**src/rtl/bitstream_packer.sv**
```systemverilog
// Packs a serial bit stream LSB-first into bytes and buffers them in a show-ahead
// byte FIFO drained by a valid/ready handshake. Flush pads and emits a partial byte.
module bitstream_packer #(
  parameter int   FIFO_DEPTH = 4,
  parameter logic PAD_BIT    = 1'b0
) (
  input  logic                          CLK_8,
  input  logic                          Reset,
  input  logic                          SB,
  input  logic                          SV,
  input  logic                          Flush,
  input  logic                          Byte_Ready,
  output logic [7:0]                    Byte_Out,
  output logic                          Byte_Valid,
  output logic [2:0]                    Bit_Count,
  output logic [$clog2(FIFO_DEPTH):0]   Fifo_Level,
  output logic                          Overflow
);

  localparam int PW = $clog2(FIFO_DEPTH);
  localparam int LW = PW + 1;
  localparam logic [LW-1:0] FULL_LEVEL = LW'(FIFO_DEPTH);

  logic [7:0]    r_acc;
  logic [2:0]    r_bit_cnt;
  logic [7:0]    r_mem [FIFO_DEPTH];
  logic [PW-1:0] r_wr_ptr;
  logic [PW-1:0] r_rd_ptr;
  logic [LW-1:0] r_level;
  logic          r_overflow;

  logic [3:0]    w_cnt_incl;
  logic [7:0]    w_acc_bit;
  logic [7:0]    w_push_byte;
  logic          w_complete;
  logic          w_flush_push;
  logic          w_push;
  logic          w_pop;
  logic          w_full;
  logic          w_write;

  // Count including this edge's bit; reaching 8 means the byte just completed.
  assign w_cnt_incl = {1'b0, r_bit_cnt} + {3'b000, SV};

  // NOTE: every always_comb output gets a default first, so no path leaves it unassigned (no latch).
  always_comb begin
    w_acc_bit = r_acc;
    if (SV) w_acc_bit[r_bit_cnt] = SB;
    w_push_byte = '0;
    for (int i = 0; i < 8; i++)
      w_push_byte[i] = (i < int'(w_cnt_incl)) ? w_acc_bit[i] : PAD_BIT;
  end

  assign w_complete   = w_cnt_incl[3];
  assign w_flush_push = Flush && !w_complete && (w_cnt_incl != 4'd0);
  assign w_push       = w_complete || w_flush_push;
  assign w_pop        = (r_level != '0) && Byte_Ready;
  assign w_full       = (r_level == FULL_LEVEL);
  // A pop on the same edge frees the slot, so a full FIFO still accepts the push.
  assign w_write      = w_push && (!w_full || w_pop);

  // NOTE: state uses non-blocking assignments so every register samples pre-edge values.
  always_ff @(posedge CLK_8) begin
    if (Reset) begin
      r_acc      <= '0;
      r_bit_cnt  <= '0;
      r_wr_ptr   <= '0;
      r_rd_ptr   <= '0;
      r_level    <= '0;
      r_overflow <= 1'b0;
    end else begin
      if (w_push) begin
        r_acc     <= '0;
        r_bit_cnt <= '0;
      end else begin
        r_acc     <= w_acc_bit;
        r_bit_cnt <= w_cnt_incl[2:0];
      end
      if (w_write) r_wr_ptr <= r_wr_ptr + PW'(1);
      if (w_pop)   r_rd_ptr <= r_rd_ptr + PW'(1);
      if (w_push && !w_write) r_overflow <= 1'b1;
      case ({w_write, w_pop})
        2'b10:   r_level <= r_level + LW'(1);
        2'b01:   r_level <= r_level - LW'(1);
        default: r_level <= r_level;
      endcase
    end
  end

  // NOTE: the storage array has no reset; occupancy gates visibility, so stale data never escapes.
  always_ff @(posedge CLK_8) begin
    if (w_write && !Reset) r_mem[r_wr_ptr] <= w_push_byte;
  end

  assign Byte_Valid = (r_level != '0);
  assign Byte_Out   = Byte_Valid ? r_mem[r_rd_ptr] : 8'h00;
  assign Bit_Count  = r_bit_cnt;
  assign Fifo_Level = r_level;
  assign Overflow   = r_overflow;

endmodule

```
**config.mk**
```make
export PLATFORM = ihp-sg13g2
export DESIGN_NAME = bitstream_packer
export DESIGN_NICKNAME = d
export VERILOG_FILES = /design/src/rtl/bitstream_packer.sv
export SDC_FILE = /design/constraint.sdc
export NUM_CORES = 1
export LEC_CHECK = 0
export ABC_AREA = 1
export BUFFER_PORTS_ARGS = -buffer_cell sg13g2_buf_2
export CORE_MARGIN = 20
export CORE_UTILIZATION = 53
export DETAILED_ROUTE_END_ITERATION = 7
export MAX_ROUTING_LAYER = Metal4
export PLACE_DENSITY = 0.77
export REMOVE_ABC_BUFFERS = 1
export SLEW_MARGIN = 10
export SYNTH_ARGS = -nofsm -noshare
export SYNTH_HDL_FRONTEND = slang
export SYNTH_SLANG_ARGS = --single-unit
export TNS_END_PERCENT = 50
```
**constraint.sdc**
```tcl
create_clock -name CLK_8 -period 1 [get_ports CLK_8]
set_input_delay 0.2 -clock CLK_8 [delete_from_list [all_inputs] [get_ports CLK_8]]
set_output_delay 0.2 -clock CLK_8 [all_outputs]
set_load 0.02 [all_outputs]
```
==> After elaboration in Yosys (flattened, before gate mapping) <==
Memory sizes are Yosys's and may differ from the RTL's. A register that Yosys moved wholly into a read port is not among the register bits.
Cells that the tools add are included.
{ "op_classes": {"n_addsub": 5, "n_lt_le_gt_ge": 10, "eq_ne": 3, "mux": 18, "reduce_logical": 17} }
{ "ops": {"columns": ["op", "count"], "rows": [
  ["< comparator 3 x 4 -> 1 bit (first input constant)", 4],
  ["two-way mux 8 bit", 2],
  ["two-way mux 1 bit", 11],
  ["bitwise mux 8 bit", 1],
  ["< comparator 1 x 4 -> 1 bit (first input constant)", 2],
  ["< comparator 2 x 4 -> 1 bit (first input constant)", 2],
  ["logical AND 1 bit", 7],
  ["case mux 3 bit (2 select lines)", 1],
  ["adder 2 x 1 -> 2 bit (second input constant)", 2],
  ["adder 3 x 1 -> 4 bit", 1],
  ["logical NOT 1 bit", 4],
  ["< comparator 3 x 4 -> 1 bit (second input constant)", 1],
  ["two-way mux 2 bit", 2],
  ["nonzero test 4 bit", 1],
  ["adder 3 x 1 -> 3 bit (second input constant)", 1],
  ["demux 1 bit (select 3 bit)", 1],
  ["== test 3 bit (second input constant)", 1],
  ["greater-or-equal comparator 3 x 1 -> 1 bit (second input constant)", 1],
  ["nonzero test 3 bit", 1],
  ["subtractor 3 x 1 -> 3 bit (second input constant)", 1],
  ["== test 2 x 1 -> 1 bit (second input constant)", 1],
  ["== test 2 bit (second input constant)", 1],
  ["logical OR 1 bit", 2],
  ["nonzero test 2 bit", 1],
  ["OR reduction 2 bit", 1]
]} }
{ "word_totals": {"reg_bits": 19, "ram_bits": 32, "in_bits": 6, "mem_count": 1} }
{ "memory_table": {"columns": ["name", "words", "width", "read_ports", "rd_ports_with_merged_regs", "wr", "line", "text"], "rows": [
  ["r_mem", 4, 8, 1, 1, 1, "26", "logic [7:0] r_mem [FIFO_DEPTH];"]
]} }

==> Depth between registers and ports, before layout <==
Gate-level depths: netlist of the first run.
{ "depth": {"word_depth": 9, "ltp_mapped": 11, "mapped_depth_nobuf": 10} }

==> Least setup slack after synthesis of the first run <==
Ideal clock, no wire load.
{ "synth_timing": {"kind": "register to register", "start": "register r_bit_cnt[2] (netlist: Bit_Count[2])", "end": "memory r_mem[0][5]", "arrival_time_ns": 1.013, "path_slack_ns": -0.145, "path_stages_with_launch": 11, "path_buffers": 2, "period_less_slack_ns": 1.145, "cell_sequence": "dfrbpq_1 nor2_2 nand2_2 nand2_2 nand2_2 nand2_2 nor2_2 nand3_1 buf_4 buf_16 o21ai_1"} }
{ "synth_between": {"elab_chain_cells": 9, "word_cells_on_any_way": 19} }
{ "synth_rtl": {"columns": ["item", "line", "text"], "rows": [
  ["from (decl)", "25", "logic [2:0] r_bit_cnt;"],
  ["from (signal assigned)", "77", "r_bit_cnt <= w_cnt_incl[2:0];"],
  ["branches (longest 9 deep; another with < comparator 3 x 4 -> 1 bit)", null, null],
  ["to (decl)", "26", null]
]} }
Parallel ways; which one is timed is not known.

==> Worst setup path in the final report of the first run <==
{ "layout_timing": {"start": "register r_bit_cnt[2] (netlist: Bit_Count[2])", "end": "memory r_mem[3][3]"} }
Same word-level chain as after synthesis.

==> results of run 1 <==
==> synthesized netlist by cell type, drive strengths merged <==
library cell  count  area, um2
nor3              5       45.4
tiehi             1       7.26
nand2            49        385
dfrbpq           52       2550
nor2b             7       63.5
inv              26        149
nand4             1       10.9
nand2b           21        191
nor2             26        203
nand3            19        172
o21ai            43        390
and2              1       9.07
a21oi            33        299
and3              1       12.7
xnor2             1       14.5
nand3b            3       38.1
buf              13        210
==> worst paths after layout <==
path	cells past startpoint	startpoint	slack [ns]	endpoint
worst min-delay path	3	Reset	0.25	Overflow$_SDFFE_PP0P_
worst max register to register	9	Bit_Count[2]$_SDFF_PP0_	-0.16	r_mem[3][3]$_DFFE_PP_
worst min register to register	2	r_mem[1][0]$_DFFE_PP_	0.29	r_mem[1][0]$_DFFE_PP_
worst max-delay path	9	Bit_Count[2]$_SDFF_PP0_	-0.16	r_mem[3][3]$_DFFE_PP_
==> stage by stage <==
stage / setup TNS (ns) / setup WS (ns)
2_1_floorplan: -10.90 / -0.331
3_3_place_gp: -3.37 / -0.137
3_5_place_dp: -4.77 / -0.166
4_1_cts: -3.03 / -0.111
5_1_grt: -8.56 / -0.248
6_report: -4.06 / -0.156
==> power by group <==
part	internal [mW]	switching [mW]
Sequential	2.93	0.0393
Combinational	0.423	0.476
Clock	0.344	0.451
==> worst max-delay path, stage by stage, from the launching register on <==
cell	delay, ns
dfrbpq_2	0.22
nand2_2	0.07
inv_2	0.04
nand2_2	0.06
nand2_2	0.05
nand2_2	0.06
nor2_2	0.09
nand3_1	0.18
buf_2	0.15
o21ai_1	0.10
==> state kept, by name, indices dropped and copies added, names as in the netlist, named ones only <==
signal / cells
r_acc: 7
r_wr_ptr: 2
Bit_Count: 3
Fifo_Level: 3
Overflow: 1
r_mem: 32
r_rd_ptr: 2
==> layer usage <==
| layer | vias to the layer above | wire, um | global-route usage (%) |
|---|---|---|---|
| Metal2 | 1045 | 4910 | 17.7 |
| Metal3 | 64 | 3490 | 10.5 |
| Metal5 | - | 0 | - |
| Metal1 | 1303 | - | - |
| Metal4 | 0 | 346 | 0.106 |
==> repair_timing <==
item / in CTS / in global routing
resized for setup: 32 / 37
setup endpoints to repair: 49 / 58
pin swaps: 23 / 21
setup buffers: 14 / 10
==> logic make-up (layout without fill, tap and decap cells) <==
family                 Yosys count  count (layout)  share of synthesized area, %
AO/OA/AOI/OAI                   76              76                          14.5
XOR/XNOR                         1               1                         0.306
AND/OR/NAND/NOR                133             133                          23.8
other                            1              52                         0.153
buffers and inverters           39             150                          7.57
flip-flops                      52              52                          53.6
==> cell type report <==
cell class / count / area [um2]
clock inverter: 4 / 21.8
fill: 391 / 2150
multi-input combinational: 210 / 1980
tie: 52 / 377
clock buffer: 9 / 131
timing repair buffer: 111 / 1150
sequential: 52 / 2560
inverter: 26 / 163
==> impl_metrics.json, run 1 <==
{
  "outcome": "finished, violations left",
  "violations": "setup timing",
  "final_cells": 464,
  "synth_seq_area_share_pct": 53.6,
  "ys_ff_latch": 52,
  "antenna_cells": 0,
  "worst_pin_slew_ns": 0.246,
  "synth_cell_type_count": 24,
  "maxCapViolCount": 0,
  "wl_per_cell_um": 18.8,
  "drc": 0,
  "antenna_left": 0,
  "layout_setup_ws_ns": -0.156,
  "antenna_found_initial": 0,
  "ctsHoldBuffers": 0,
  "clk_latency_ns": 0.23,
  "htree_levels": 3,
  "initial_core_util_pct": 55.6,
  "dieArea_um2": 18100,
  "grt_max_degree": 9,
  "fin_worst_skew_ns": 0.00431,
  "fin_crit_ns": 1.16,
  "crit_path_start_kind": "register",
  "syn_to_final_growth_pct": 34.5,
  "syn_area_um2": 4750,
  "rsz0062_at_grt": "yes",
  "post-route-period-util_pct": 116,
  "hold_slack_ns": 0.252,
  "numCtsBuffers": 9,
  "worstSetupEndpointType": "register",
  "slew-limit-headroom_pct": 90.2,
  "final_cell_mix": "56 x buf_1, 52 x tiehi, 45 x dfrbpq_1",
  "fin_area_um2": 6390,
  "clk_pin_slew_ns": 0.05,
  "cts.sinks": 52,
  "worstSetupPathType": "register to register",
  "globalRouteOverflowTotal": 0,
  "vdd_drop_max_mv": 11.8,
  "drt-total-wl_mm": 8.74,
  "dp_hpwl_mm": 6.33,
  "final_common_cell": "buf_1",
  "grt_pass1_vias": 2488,
  "cts_tree": "done",
  "nNetsFinal": 468,
  "dieHeight_um": 135,
  "synthCells": 302,
  "vias_per_cell": 5.20,
  "fmax_mhz": 865,
  "drive_above_1_share_pct": 25.6,
  "place_area_um2": 5740,
  "finalPower_mw": 4.66,
  "die_w_um": 135,
  "crit_arrival_ns": 1.25,
  "syn_area_per_cell_um2": 15.7,
  "core.rowCount": 24,
  "root_buffer": "buf_4",
  "nWellTaps": 0,
  "ys_warn_count": 1,
  "hold_class": "primary input to register",
  "detail_route.first_pass.iterations": 4,
  "crit_fanout": 6,
  "pin_count": 22,
  "drt_first_iter_violations": 136,
  "place_inst": 430,
  "globalRouteTotalUtil_pct": 9.52,
  "fin_util_pct": 74.9,
  "setup_viol": 47,
  "io_buffers": 21,
  "p_leak_nw": 173,
  "core_um2": 8530,
  "drv_slew": 0,
  "vias": 2412,
  "grt_pass1_wl_mm": 14.1,
  "hold_violations": 0,
  "cp_data_required_time_ns": 1.10,
  "drv_fanout": 0,
  "clockBufferDepth": 2,
  "gp_congestion": 0.605,
  "power_density_nw_per_um2": 730
}
No activity file was read; power rests on OpenSTA's default activity.
==> inputs of run 2 (changes only) <==
--- a/config.mk
+++ b/config.mk
@@ -12,7 +12,6 @@
 export DETAILED_ROUTE_END_ITERATION = 7
 export MAX_ROUTING_LAYER = Metal4
 export PLACE_DENSITY = 0.77
-export REMOVE_ABC_BUFFERS = 1
 export SLEW_MARGIN = 10
 export SYNTH_ARGS = -nofsm -noshare
 export SYNTH_HDL_FRONTEND = slang
==> run 2 against run 1 <==
Against the previous run:
- the run still ends with setup timing unresolved
- cell count down 1.5%
- clock power up 4.8%
- core utilization down 1.9 points
- clock skew up 0.0036 ns
- sequential power about the same
- global-route usage down 0.056 points
- clock-buffer cell count up 3
- combinational power down 13%
- first-iteration DRC count up 5.1%
- routed wire length down 1.8%
- power down 1.8%
- sequential share of layout area up 1.0 points
- critical path type is now register to output port
- highest routed layer unchanged
==> impl_metrics.json, run 2 (same netlist as run 1, synthesis figures left out) <==
{
  "routed.top_layer": "Metal4",
  "root_buffer": "buf_4",
  "wl_metal4_um": 271,
  "drv_slew": 0,
  "violations": "setup timing",
  "grt_pass1_wl_mm": 13.7,
  "core_um2": 8530,
  "setup_viol": 45,
  "power_density_nw_per_um2": 735,
  "post-route-period-util_pct": 112,
  "globalRouteOverflowTotal": 0,
  "ff2ff_path_depth": 11,
  "gp_congestion": 0.580,
  "min_path_cells": 2,
  "vdd_drop_max_mv": 7.18,
  "r2r-start": "Bit_Count[0]$_SDFF_PP0_",
  "dr_wl_metal3_mm": 3.50,
  "antenna_found_initial": 0,
  "drv_fanout": 0,
  "initial_core_util_pct": 55.6,
  "cp_data_required_time_ns": 0.80,
  "die_w_um": 135,
  "slew-limit-headroom_pct": 90.5,
  "grt_pass1_vias": 2377,
  "final_cells": 457,
  "wl_per_cell_um": 18.8,
  "io_buffers": 21,
  "clockBufferDepth": 2,
  "top_register": "r_mem",
  "hold_violations": 0,
  "drive_above_1_share_pct": 23.6,
  "globalRouteTotalUtil_pct": 9.46,
  "hold_class": "primary input to register",
  "dp_hpwl_mm": 6.15,
  "largest_reg_flops": 32,
  "htree_levels": 3,
  "hold_slack_ns": 0.154,
  "clk_pin_slew_ns": 0.05,
  "rsz0062_at_grt": "yes",
  "nNetsFinal": 458,
  "worst_hold_startpoint": "Reset",
  "numCtsBuffers": 9,
  "crit_arrival_ns": 0.92,
  "hold_end": "Fifo_Level[1]$_SDFFE_PP0P_",
  "ctsHoldBuffers": 0,
  "seq_area_um2": 2560,
  "fin_worst_skew_ns": 0.00787,
  "finalPower_mw": 4.58,
  "p_leak_nw": 175,
  "dieHeight_um": 135,
  "antenna_left": 0,
  "detail_route.first_pass.iterations": 4,
  "post-place-ws_ns": -0.161,
  "crit_path_start_kind": "register",
  "crit_fanout": 5,
  "worstSetupEndpointType": "output port",
  "maxCapViolCount": 0,
  "dieArea_um2": 18100,
  "drc": 0,
  "top_regs": "r_mem x32, r_acc x7",
  "grt_max_degree": 9,
  "vias": 2380,
  "syn_to_final_growth_pct": 31.1,
  "fmax_mhz": 893,
  "clk_latency_ns": 0.24,
  "cts_tree": "done",
  "nWellTaps": 0,
  "drt_first_iter_violations": 143,
  "place_inst": 422,
  "cts.sinks": 52,
  "core.rowCount": 24,
  "worst_pin_slew_ns": 0.237,
  "reg2reg_to": "Fifo_Level[1]$_SDFFE_PP0P_",
  "multi_input_area_um2": 1950,
  "regToRegSetupSlack_ns": -0.11,
  "pin_count": 22,
  "layout_setup_ws_ns": -0.120,
  "fin_crit_ns": 1.12,
  "drt-total-wl_mm": 8.58,
  "vias_per_cell": 5.21,
  "worstSetupPathType": "register to output port",
  "antenna_cells": 0,
  "wl_metal2_mm": 4.81,
  "outcome": "finished, violations left",
  "nFillCells": 417,
  "final_cell_mix": "52 x tiehi, 52 x buf_1, 45 x dfrbpq_1"
}
[run 2: cell count changes in the layout (fill, tap and decap cells not counted), sizes merged]
cell / before / now
buf: 120 / 113
[run 2: what timing repair did]
action / CTS / global route
setup endpoints to repair: 42 / 50
setup buffers: 10 / 9
pin swaps: 19 / 18
resized for setup: 28 / 23
cloned: 0 / 0
[run 2: worst max-delay path, cell delays in order, from the launching register on]
cell and delay [ns]:
dfrbpq_2 0.21, inv_4 0.04, buf_1 0.09, a21oi_2 0.08, o21ai_1 0.05, a21oi_1 0.09, buf_2 0.12
[run 2: routing by layer]
| metal | global-route usage (%) | vias up |
|---|---|---|
| Metal1 | - | 1289 |
| Metal2 | 18.0 | 1036 |
| Metal3 | 10.1 | 55 |
| Metal4 | 0.0793 | 0 |
| Metal5 | - | - |
[run 2: stage by stage]
stage          setup TNS, ns  instance area, um2  utilization [%]
2_1_floorplan          -2.19                5130                -
3_3_place_gp           -3.28                5660             66.3
3_5_place_dp           -4.49                5660             66.3
4_1_cts                -3.22                6030             70.7
5_1_grt                -7.42                6230             73.0
6_report               -3.64                6230             73.0
[run 2: layout make-up]
type | instances | area share (%)
multi-input combinational | 210 | 31.3
clock inverter | 4 | 0.350
sequential | 52 | 41.1
inverter | 26 | 2.65
clock buffer | 12 | 2.45
tie | 52 | 6.06
timing repair buffer | 101 | 16.1
[run 2: worst max path at each step]
stage | endpoint | slack (ns) | cells past startpoint
after floorplan | r_mem[0][5]$_DFFE_PP_ | -0.07 | 10
after global placement | Fifo_Level[0]$_SDFFE_PP0P_ | -0.13 | 10
after detailed placement | r_mem[2][4]$_DFFE_PP_ | -0.16 | 7
after CTS | Byte_Out[5] | -0.14 | 6
after global routing | Byte_Out[7] | -0.20 | 6
final | Byte_Out[7] | -0.12 | 6
[run 2: power breakdown]
part / switching [mW] / internal (mW) / total [mW]
Clock: 0.456 / 0.378 / 0.833
Combinational: 0.464 / 0.316 / 0.780
Sequential: 0.0375 / 2.93 / 2.97
